## src/rtl/sram_ctrl_pkg.sv

```systemverilog
// Shared types and helpers for the sram32x64 two-requester controller.
// Merge helpers operate on the widest supported word; callers size-cast in and out.
package sram_ctrl_pkg;

  typedef enum logic {IDLE, RMW_WR} state_t;

  localparam int unsigned MAX_DW = 64;
  localparam int unsigned MAX_BW = MAX_DW / 8;

  localparam logic [MAX_BW-1:0] BSTRB_FULL = '1;

  // Per-byte select: strobed bytes come from new data, others from the old word.
  function automatic logic [MAX_DW-1:0] byte_merge(
    input logic [MAX_DW-1:0] wdata,
    input logic [MAX_DW-1:0] old,
    input logic [MAX_BW-1:0] bstrb
  );
    logic [MAX_DW-1:0] r;
    r = '0;
    for (int unsigned k = 0; k < MAX_BW; k++) begin
      r[8*k +: 8] = bstrb[k] ? wdata[8*k +: 8] : old[8*k +: 8];
    end
    return r;
  endfunction

endpackage

```

## src/rtl/sram32x64_ctrl_if.sv

```systemverilog
// Request/response bus between two requesters and the SRAM controller.
interface sram32x64_ctrl_if #(
  parameter int unsigned AW = 5,
  parameter int unsigned DW = 64
);
  logic [1:0]              req_valid;
  logic [1:0]              req_ready;
  logic [1:0]              req_we;
  logic [1:0][AW-1:0]      req_addr;
  logic [1:0][DW-1:0]      req_wdata;
  logic [1:0][DW/8-1:0]    req_bstrb;
  logic [1:0]              rsp_valid;
  logic [DW-1:0]           rsp_rdata;

  modport master (
    output req_valid, req_we, req_addr, req_wdata, req_bstrb,
    input  req_ready, rsp_valid, rsp_rdata
  );

  modport slave (
    input  req_valid, req_we, req_addr, req_wdata, req_bstrb,
    output req_ready, rsp_valid, rsp_rdata
  );
endinterface

```

## src/rtl/sram_rr_arb2.sv

```systemverilog
// Two-way round-robin arbiter; the pointer moves to the loser after each grant.
module sram_rr_arb2 (
  input  logic       clk,
  input  logic       rstn,
  input  logic       en,
  input  logic [1:0] valid,
  output logic [1:0] gnt
);
  logic rr_ptr;

  always_comb begin
    gnt = '0;
    if (en) begin
      if (valid[0] && valid[1]) gnt[rr_ptr] = 1'b1;
      else                      gnt = valid;
    end
  end

  always_ff @(posedge clk or negedge rstn) begin
    if (!rstn)     rr_ptr <= 1'b0;
    else if (|gnt) rr_ptr <= gnt[0];
  end
endmodule

```

## src/rtl/sram32x64_ctrl.sv

```systemverilog
// Shares one single-port sram32x64 between two requesters with round-robin
// arbitration, fixed-latency responses and read-modify-write for partial writes.
module sram32x64_ctrl
  import sram_ctrl_pkg::*;
#(
  parameter int unsigned AW = 5,
  parameter int unsigned DW = 64
) (
  input  logic                clk,
  input  logic                rstn,
  sram32x64_ctrl_if.slave     bus,
  output logic                sram_cs,
  output logic                sram_we,
  output logic [AW-1:0]       sram_a,
  output logic [DW-1:0]       sram_di,
  input  logic [DW-1:0]       sram_do
);
  localparam int unsigned BW = DW / 8;

  state_t state, state_nxt;

  logic [1:0]    gnt;
  logic          acc, sel_id, sel_we;
  logic          is_full, is_part;
  logic [AW-1:0] sel_addr;
  logic [DW-1:0] sel_wdata;
  logic [BW-1:0] sel_bstrb;

  logic          rmw_id;
  logic [AW-1:0] rmw_addr;
  logic [DW-1:0] rmw_wdata;
  logic [BW-1:0] rmw_bstrb;
  logic [1:0]    rsp_valid_q;
  logic          rsp_rd_q;
  logic [MAX_DW-1:0] merged_full;
  logic [DW-1:0] merged;

  // Gating with rstn keeps every output quiet while reset is held.
  sram_rr_arb2 u_arb (
    .clk   (clk),
    .rstn  (rstn),
    .en    ((state == IDLE) && rstn),
    .valid (bus.req_valid),
    .gnt   (gnt)
  );

  assign bus.req_ready = gnt;
  assign acc       = |gnt;
  assign sel_id    = gnt[1];
  assign sel_we    = bus.req_we[sel_id];
  assign sel_addr  = bus.req_addr[sel_id];
  assign sel_wdata = bus.req_wdata[sel_id];
  assign sel_bstrb = bus.req_bstrb[sel_id];
  assign is_full   = sel_we && (sel_bstrb == BSTRB_FULL[BW-1:0]);
  assign is_part   = sel_we && !is_full && (sel_bstrb != '0);

  assign merged_full = byte_merge(MAX_DW'(rmw_wdata), MAX_DW'(sram_do), MAX_BW'(rmw_bstrb));
  assign merged      = merged_full[DW-1:0];

  assign bus.rsp_valid = rsp_valid_q;
  assign bus.rsp_rdata = rsp_rd_q ? sram_do : '0;

  always_ff @(posedge clk or negedge rstn) begin
    if (!rstn) state <= IDLE;
    else       state <= state_nxt;
  end

  always_comb begin
    state_nxt = state;
    case (state)
      IDLE:    if (acc && is_part) state_nxt = RMW_WR;
      RMW_WR:  state_nxt = IDLE;
      default: state_nxt = IDLE;
    endcase
  end

  always_comb begin
    sram_cs = 1'b0;
    sram_we = 1'b0;
    sram_a  = '0;
    sram_di = '0;
    case (state)
      IDLE: begin
        if (acc && (!sel_we || is_full || is_part)) begin
          sram_cs = 1'b1;
          sram_a  = sel_addr;
          if (is_full) begin
            sram_we = 1'b1;
            sram_di = sel_wdata;
          end
        end
      end
      RMW_WR: begin
        sram_cs = 1'b1;
        sram_we = 1'b1;
        sram_a  = rmw_addr;
        sram_di = merged;
      end
      default: ;
    endcase
  end

  always_ff @(posedge clk or negedge rstn) begin
    if (!rstn) begin
      rsp_valid_q <= '0;
      rsp_rd_q    <= 1'b0;
      rmw_id      <= 1'b0;
      rmw_addr    <= '0;
      rmw_wdata   <= '0;
      rmw_bstrb   <= '0;
    end else begin
      rsp_valid_q <= '0;
      rsp_rd_q    <= 1'b0;
      if (state == RMW_WR) begin
        rsp_valid_q[rmw_id] <= 1'b1;
      end else if (acc && !is_part) begin
        rsp_valid_q[sel_id] <= 1'b1;
        rsp_rd_q            <= !sel_we;
      end
      if (acc && is_part) begin
        rmw_id    <= sel_id;
        rmw_addr  <= sel_addr;
        rmw_wdata <= sel_wdata;
        rmw_bstrb <= sel_bstrb;
      end
    end
  end
endmodule

```

## src/flat_wrapper.sv

```systemverilog
// flat-port wrapper written by rule: the top's interface ports become plain ports
module sram32x64_ctrl_flat import sram_ctrl_pkg::*;
#(
  parameter int unsigned AW = 5,
  parameter int unsigned DW = 64
)
  (clk, rstn, sram_cs, sram_we, sram_a, sram_di, sram_do, bus_req_valid, bus_req_we, bus_req_addr, bus_req_wdata, bus_req_bstrb, bus_req_ready, bus_rsp_valid, bus_rsp_rdata);
  sram32x64_ctrl_if #(.AW(AW), .DW(DW)) bus_i ();
  input  logic clk;
  input  logic rstn;
  output logic sram_cs;
  output logic sram_we;
  output logic [AW-1:0] sram_a;
  output logic [DW-1:0] sram_di;
  input  logic [DW-1:0] sram_do;
  input wire logic [$bits(bus_i.req_valid)-1:0] bus_req_valid;
  input wire logic [$bits(bus_i.req_we)-1:0] bus_req_we;
  input wire logic [$bits(bus_i.req_addr)-1:0] bus_req_addr;
  input wire logic [$bits(bus_i.req_wdata)-1:0] bus_req_wdata;
  input wire logic [$bits(bus_i.req_bstrb)-1:0] bus_req_bstrb;
  output wire logic [$bits(bus_i.req_ready)-1:0] bus_req_ready;
  output wire logic [$bits(bus_i.rsp_valid)-1:0] bus_rsp_valid;
  output wire logic [$bits(bus_i.rsp_rdata)-1:0] bus_rsp_rdata;
  assign bus_i.req_valid = bus_req_valid;
  assign bus_i.req_we = bus_req_we;
  assign bus_i.req_addr = bus_req_addr;
  assign bus_i.req_wdata = bus_req_wdata;
  assign bus_i.req_bstrb = bus_req_bstrb;
  assign bus_req_ready = bus_i.req_ready;
  assign bus_rsp_valid = bus_i.rsp_valid;
  assign bus_rsp_rdata = bus_i.rsp_rdata;
  sram32x64_ctrl #(.AW(AW), .DW(DW)) u_core (.clk(clk), .rstn(rstn), .bus(bus_i), .sram_cs(sram_cs), .sram_we(sram_we), .sram_a(sram_a), .sram_di(sram_di), .sram_do(sram_do));
endmodule
```

## config.mk

```make
export PLATFORM = ihp-sg13g2
export DESIGN_NAME = sram32x64_ctrl_flat
export DESIGN_NICKNAME = d
export VERILOG_FILES = /design/src/rtl/sram_ctrl_pkg.sv /design/src/rtl/sram32x64_ctrl_if.sv /design/src/rtl/sram_rr_arb2.sv /design/src/rtl/sram32x64_ctrl.sv /design/src/flat_wrapper.sv
export SDC_FILE = /design/constraint.sdc
export NUM_CORES = 1
export LEC_CHECK = 0
export BUFFER_PORTS_ARGS = -buffer_cell sg13g2_buf_2
export CORE_MARGIN = 20
export CORE_UTILIZATION = 52
export CTS_CLUSTER_DIAMETER = 100
export DETAILED_ROUTE_END_ITERATION = 8
export MAX_ROUTING_LAYER = Metal4
export PLACE_DENSITY = 0.89
export SLEW_MARGIN = 25
export SYNTH_ARGS = -nofsm -noshare
export SYNTH_HDL_FRONTEND = slang
export SYNTH_SLANG_ARGS = --single-unit
export TNS_END_PERCENT = 30
```

## constraint.sdc

```tcl
create_clock -name clk -period 3.3 [get_ports clk]
set_input_delay 0.165 -clock clk [delete_from_list [all_inputs] [get_ports clk]]
set_output_delay 0.165 -clock clk [all_outputs]
set_load 0.01 [all_outputs]
```

==> results by group, run 1 <==
STA
  • Final Setup Violations: 0
  • Max-fanout violation count: 1
  • Max transition margin: 85.0%
  • RSZ-0062 raised after global routing: no
  • Clock skew: 8.74 ps
  • Worst Slack Setup Final: 935 ps
  • Actual slew at the worst max-slew pin: 376 ps
  • Sum of negative setup slack: 0 ps
  • Tmin final: 2370 ps
  • FMAX: 0.423 GHz
  • Slew Viols, Final: 0
  • Final hold violations: 0
  • Tcrit/Tclk final: 71.7%

Clock tree
  • CTS max path bufs: 2
  • Hold_buf cts: 0
  • Clock Sinks: 83
  • CTS H-tree depth: 4
  • Number of buffers created by CTS: 17
  • Clk slew on worst S/H paths: 30 ps
  • Resized cells post-CTS: 0
  • Setup Buffers After CTS: 0
  • CTS tree: done
  • Root buffer cell: buf_8
  • Worst-Skew Late Latency: 290 ps

Synth
  • Area fraction of the dominant cell type after synthesis: 36.4%
  • Yosys warns: 1
  • Post-Synthesis Cells: 687
  • Netlist cell types: 26
  • Synth top cells by count: 155 x mux2_1, 83 x dfrbpq_1, 69 x and2_1
  • Top_reg_cell synth: dfrbpq_1
  • Mapped Area: 0.0112 sq mm
  • Register area share after synthesis: 36.4%
  • Top cells by area, synth: dfrbpq_1 36%, mux2_1 25%, nand4_1 6.6%, and2_1 5.6%, nor2b_1 5.4%
  • Cell taking the most area after synthesis: dfrbpq_1
  • Syn_area_per_cell: 16.3 sq um
  • #FFs+latches synth: 83
  • Top-count cell post-synth: mux2_1
  • Post-Syn Nets: 911

Worst setup path
  • CP endpoint kind: primary output
  • Worst Setup EP: sram_di[39]
  • Setup crit start: u_core.state
  • Worst Path Required: 3130 ps
  • Worst r2r dst: u_core.rmw_wdata[60]
  • Reg2Reg Setup Slack: 1160 ps
  • Critical path startpoint category: flip-flop
  • R2R Path Start: u_core.state
  • CP max FO: 8
  • R2R depth: 8
  • Crit path kind: flip-flop to primary output
  • Worst Path Arrival: 2200 ps

Power
  • Seq pwr share: 48.9%
  • Clk network pwr share: 28.5%
  • Net Sw Power: 0.839 mW
  • Logic pwr share: 22.6%
  • Overall power: 3.73 mW
  • Int Power: 2.89 mW
  • P_leak: 478 nW
  • Worst VDD drop: 4460 uV
  • PwrDens: 244 mW/mm^2
  • Net switching fraction of the power: 22.5%

Global route
  • Top Usage Layer GRT: Metal2
  • Largest net degree at the start of global routing: 17
  • Metal3 Use GR: 19.5%
  • Global-route wire length before repair: 47700 um
  • GRT Total Usage: 16.9%
  • Grt Metal4 use: 0.130%
  • Vias in the first global route: 6687
  • Global route overflow: 0
  • Antenna violations before repair: 0
  • GR Metal2 Demand/Resource: 30.2%

Routing
  • Drt first pass iters: 5
  • Post-Route WL: 33200 um
  • Vias/cell: 5.83
  • Initial DRC count: 311
  • Remaining DRCs: 0
  • Antenna-violating nets left: 0
  • WL/cell: 29.9 um
  • Via count: 6471

Finish
  • Final Util: 72.8%
  • Share of layout cells above drive strength 1: 34.2%
  • Reg area: 0.00407 sq mm
  • ANT cells: 0
  • Fillcell total: 994
  • Final nets: 1322
  • P&R area growth vs syn: 36.8%
  • Multi-input gate area: 0.00636 sq mm

Floorplanning
  • Core Footprint: 0.0210 sq mm
  • Die extent in x: 187 um
  • Tap Count: 0
  • DIE AREA: 0.0348 sq mm
  • Die Height: 187 um
  • Site row count: 38
  • IO Pins: 363
  • Starting Density: 53.2%

Placed design
  • Routability congestion estimate: 0.810
  • I/O Buffers: 362
  • Setup WS pre-CTS: 1100 ps
  • Hpwl dp: 28400 um

Flow run
  • MaxCap Viol Count: 0

Run status
  • Failing checks: fanout limit
  • Outcome: finished, violations left

Worst hold path
  • Worst Hold Class: input port to async pin
-- cell usage in the layout, fill, tap and decap left out, drive strengths merged --
master	Yosys	routed
a21o	8	8
a21oi	66	66
a221oi	1	1
a22oi	1	1
and2	69	69
and3	1	1
buf	72	481
dfrbpq	83	83
inv	5	18
mux2	155	155
nand2	4	4
nand2b	2	2
nand3	2	2
nand3b	1	1
nand4	68	68
nor2	5	5
nor2b	67	67
nor4	3	3
o21ai	67	67
or2	3	3
or3	1	1
or4	3	3
-- power by group through the flow --
stage          clock (mW)  combinational (mW)  sequential, mW
6_report             1.06               0.843            1.82
5_1_grt              1.12               0.916            1.84
4_1_cts              1.08               0.839            1.82
3_5_place_dp            0               0.832            1.83
3_3_place_gp            0               0.808            1.83
2_1_floorplan           0               0.564            1.78
-- per-stage QoR --
stage / std cells / hold slack (ps) / instance area (sq um)
floorplan: 687 / 262 / 11200
global placement: 1079 / 305 / 14500
detailed placement: 1079 / 311 / 14500
CTS: 1109 / 80.3 / 15300
global route: 1109 / 83.2 / 15300
finish: 1109 / 86.4 / 15300
-- routing by layer --
| layer | wire (um) | vias to the layer above |
|---|---|---|
| Metal4 | 850 | 0 |
| Metal1 | - | 3373 |
| Metal5 | 0 | - |
| Metal2 | 17400 | 2942 |
| Metal3 | 15000 | 156 |
-- sequential cells by signal, summed over array words and instances (netlist names) --
register,cells
u_core.rmw_addr,5
u_core.u_arb.rr_ptr,1
u_core.bus.rsp_valid,2
u_core.state,1
u_core.rmw_id,1
u_core.rmw_bstrb,8
u_core.rsp_rd_q,1
u_core.rmw_wdata,64
-- logic make-up after synthesis --
family          share of synthesized area, %
compound gates                          11.9
buf+inv                                 6.76
flops                                   36.4
mux                                     25.1
simple gates                            19.8
-- critical path: stages (launching register included) --
cell	delay (ps)
dfrbpq_1	180
nand3b_1	240
or2_1	210
inv_1	120
buf_1	180
buf_1	220
buf_1	270
mux2_1	180
nand4_1	140
o21ai_1	70
buf_2	110
-- worst min path at each step --
stage	slack, ps	end	start
after floorplan	260	u_core.bus.rsp_valid[0]	rstn
after global placement	300	u_core.rmw_id	u_core.rmw_id
after detailed placement	310	u_core.rmw_wdata[15]	u_core.rmw_wdata[15]
after CTS	80	u_core.rmw_wdata[5]	rstn
after global routing	80	u_core.rmw_wdata[5]	rstn
final	90	u_core.rmw_wdata[5]	rstn
-- final cells by class --
type	count	share of cell area, %
Multi-Input combinational cell	527	41.6
Sequential cell	83	26.6
Clock inverter	13	0.462
Clock buffer	17	4.90
Inverter	5	0.178
Timing Repair Buffer	464	26.3
Note: power is estimated with default switching activity, not from simulation.
==> run 2, diff against run 1 <==
Settings changed: CORE_UTILIZATION 52 to 44, PLACE_DENSITY 0.89 to 0.8.
Clock period 3.3 ns to 2 ns, I/O delays scaled along.
==> run 2 against run 1 <==
- the flow still finishes with violations (fanout limit)
- cell count rose by 0.81%
- critical path depth did not move
- clock power rose by 65%
- largest power group unchanged
- largest cell class unchanged
- register-to-register slack got worse by 980 ps
- global-route usage fell by 2.1 points
- sequential power rose by 66%
==> results by group, run 2 (same netlist as run 1, synthesis figures left out) <==
STA
  • Final hold violations: 0
  • Sum of negative setup slack: 0 ps
  • Min Hold Slack: 39.4 ps
  • Clock skew: 7.51 ps
  • Actual slew at the worst max-slew pin: 296 ps
  • Slew Viols, Final: 0
  • Tcrit/Tclk final: 94.0%
  • Worst Slack Setup Final: 120 ps
  • FMAX: 0.532 GHz
  • Max-fanout violation count: 1
  • Tmin final: 1880 ps
  • Final Setup Violations: 0
  • Max transition margin: 88.2%

Placed design
  • Routability congestion estimate: 0.786
  • Hpwl dp: 28100 um
  • Area after DPL: 0.0146 sq mm
  • Setup WS pre-CTS: 106 ps
  • I/O Buffers: 362
  • DP Cell Count: 1087

Global route
  • GRT Total Usage: 14.7%
  • Vias in the first global route: 6759
  • Global-route wire length before repair: 47800 um
  • Antenna violations before repair: 0
  • Global route overflow: 0
  • Largest net degree at the start of global routing: 17

Finish
  • Biggest register: u_core.rmw_wdata
  • Largest register FFs: 64
  • ANT cells: 0
  • Final Util: 62.8%
  • Fin area: 0.0155 sq mm
  • Share of layout cells above drive strength 1: 36.0%
  • Regs by FF count: u_core.rmw_wdata x64, u_core.rmw_bstrb x8, u_core.rmw_addr x5
  • P&R area growth vs syn: 38.3%
  • Most frequent cells in the layout: 377 x buf_2, 155 x mux2_1, 90 x buf_1, 83 x dfrbpq_1, 69 x and2_1
  • Fillcell total: 1261
  • Final nets: 1331
  • Post-route insts no fill: 1118
  • Most common cell after layout, fill and taps aside: buf_2

Clock tree
  • Clock Sinks: 83
  • Hold_buf cts: 0
  • CTS H-tree depth: 4
  • CTS tree: done
  • CTS max path bufs: 2
  • Clk slew on worst S/H paths: 30 ps
  • Worst-Skew Late Latency: 300 ps
  • Root buffer cell: buf_8
  • Number of buffers created by CTS: 17

Worst setup path
  • Crit path kind: flip-flop to primary output
  • Max stage delay on crit path: 180 ps
  • Setup crit start: u_core.state
  • Crit-path cells: nand3b_1 -> buf_4 -> or2_1 -> inv_2 -> buf_2 -> buf_2 -> mux2_1 -> nand4_1 -> o21ai_1 -> buf_2
  • CP max stage cell: dfrbpq_1
  • CP delay by family, top: buffers and inverters
  • Buffers and inverters on the worst path: 5
  • Worst Path Arrival: 1780 ps
  • R2R Path Start: u_core.state
  • CP max FO: 8
  • CP endpoint kind: primary output
  • Critical path startpoint category: flip-flop
  • Top cell by count, worst path: buf_2
  • Worst Path Required: 1900 ps

Power
  • Worst VDD drop: 4890 uV
  • P_leak: 695 nW
  • Overall power: 6.16 mW
  • PwrDens: 398 mW/mm^2

Floorplanning
  • Core Footprint: 0.0246 sq mm
  • IO Pins: 363
  • Tap Count: 0
  • Die Height: 199 um
  • Starting Density: 45.4%
  • DIE AREA: 0.0398 sq mm
  • Site row count: 41
  • Die extent in x: 199 um

Routing
  • Post-Route WL: 32900 um
  • Vias/cell: 5.70
  • Remaining DRCs: 0
  • Drt first pass iters: 4
  • Antenna-violating nets left: 0
  • Initial DRC count: 240
  • Via count: 6373
  • WL/cell: 29.5 um

Flow run
  • MaxCap Viol Count: 0

Run status
  • Failing checks: fanout limit
  • Outcome: finished, violations left

Worst hold path
  • Worst Hold Class: input port to async pin
[run 2: where the power goes]
part / switching (mW) / internal [mW]
registers: 0.184 / 2.83
clock network: 0.535 / 1.21
logic: 0.651 / 0.742
total: 1.37 / 4.79
[run 2: path summary, 6_finish.rpt]
path                                        end  slack, ps  depth (start not counted)
max                                 sram_di[33]        120                         10
min                         u_core.rmw_wdata[7]         40                          1
max reg2reg                u_core.rmw_wdata[12]        180                          8
min reg2reg                       u_core.rmw_id        320                          2
max in group asynchronous  u_core.rmw_wdata[54]       1020                          5
min in group clk           u_core.rmw_wdata[24]        100                          3
[run 2: per-layer routing]
layer	track usage, %	routed length (um)	vias up
Metal2	25.2	16900	2894
Metal5	-	0	-
Metal4	0.146	564	0
Metal1	-	-	3386
Metal3	17.9	15400	93
[run 2: what timing repair did]
action,4_1_cts,5_1_grt
resized for setup,1,5
endpoints found under the setup margin,10,50
pin swaps,0,0
setup buffers,0,1
[run 2: final cells by class]
| cell class | count | area (sq um) | share of cell area (%) |
|---|---|---|---|
| multi-input cells | 527 | 6370 | 41.2 |
| repair buffers | 473 | 4190 | 27.1 |
| flip-flops and latches | 83 | 4070 | 26.3 |
| clock buffers | 17 | 749 | 4.84 |
| clock inverters | 13 | 70.8 | 0.457 |
| inverters | 5 | 29.0 | 0.188 |
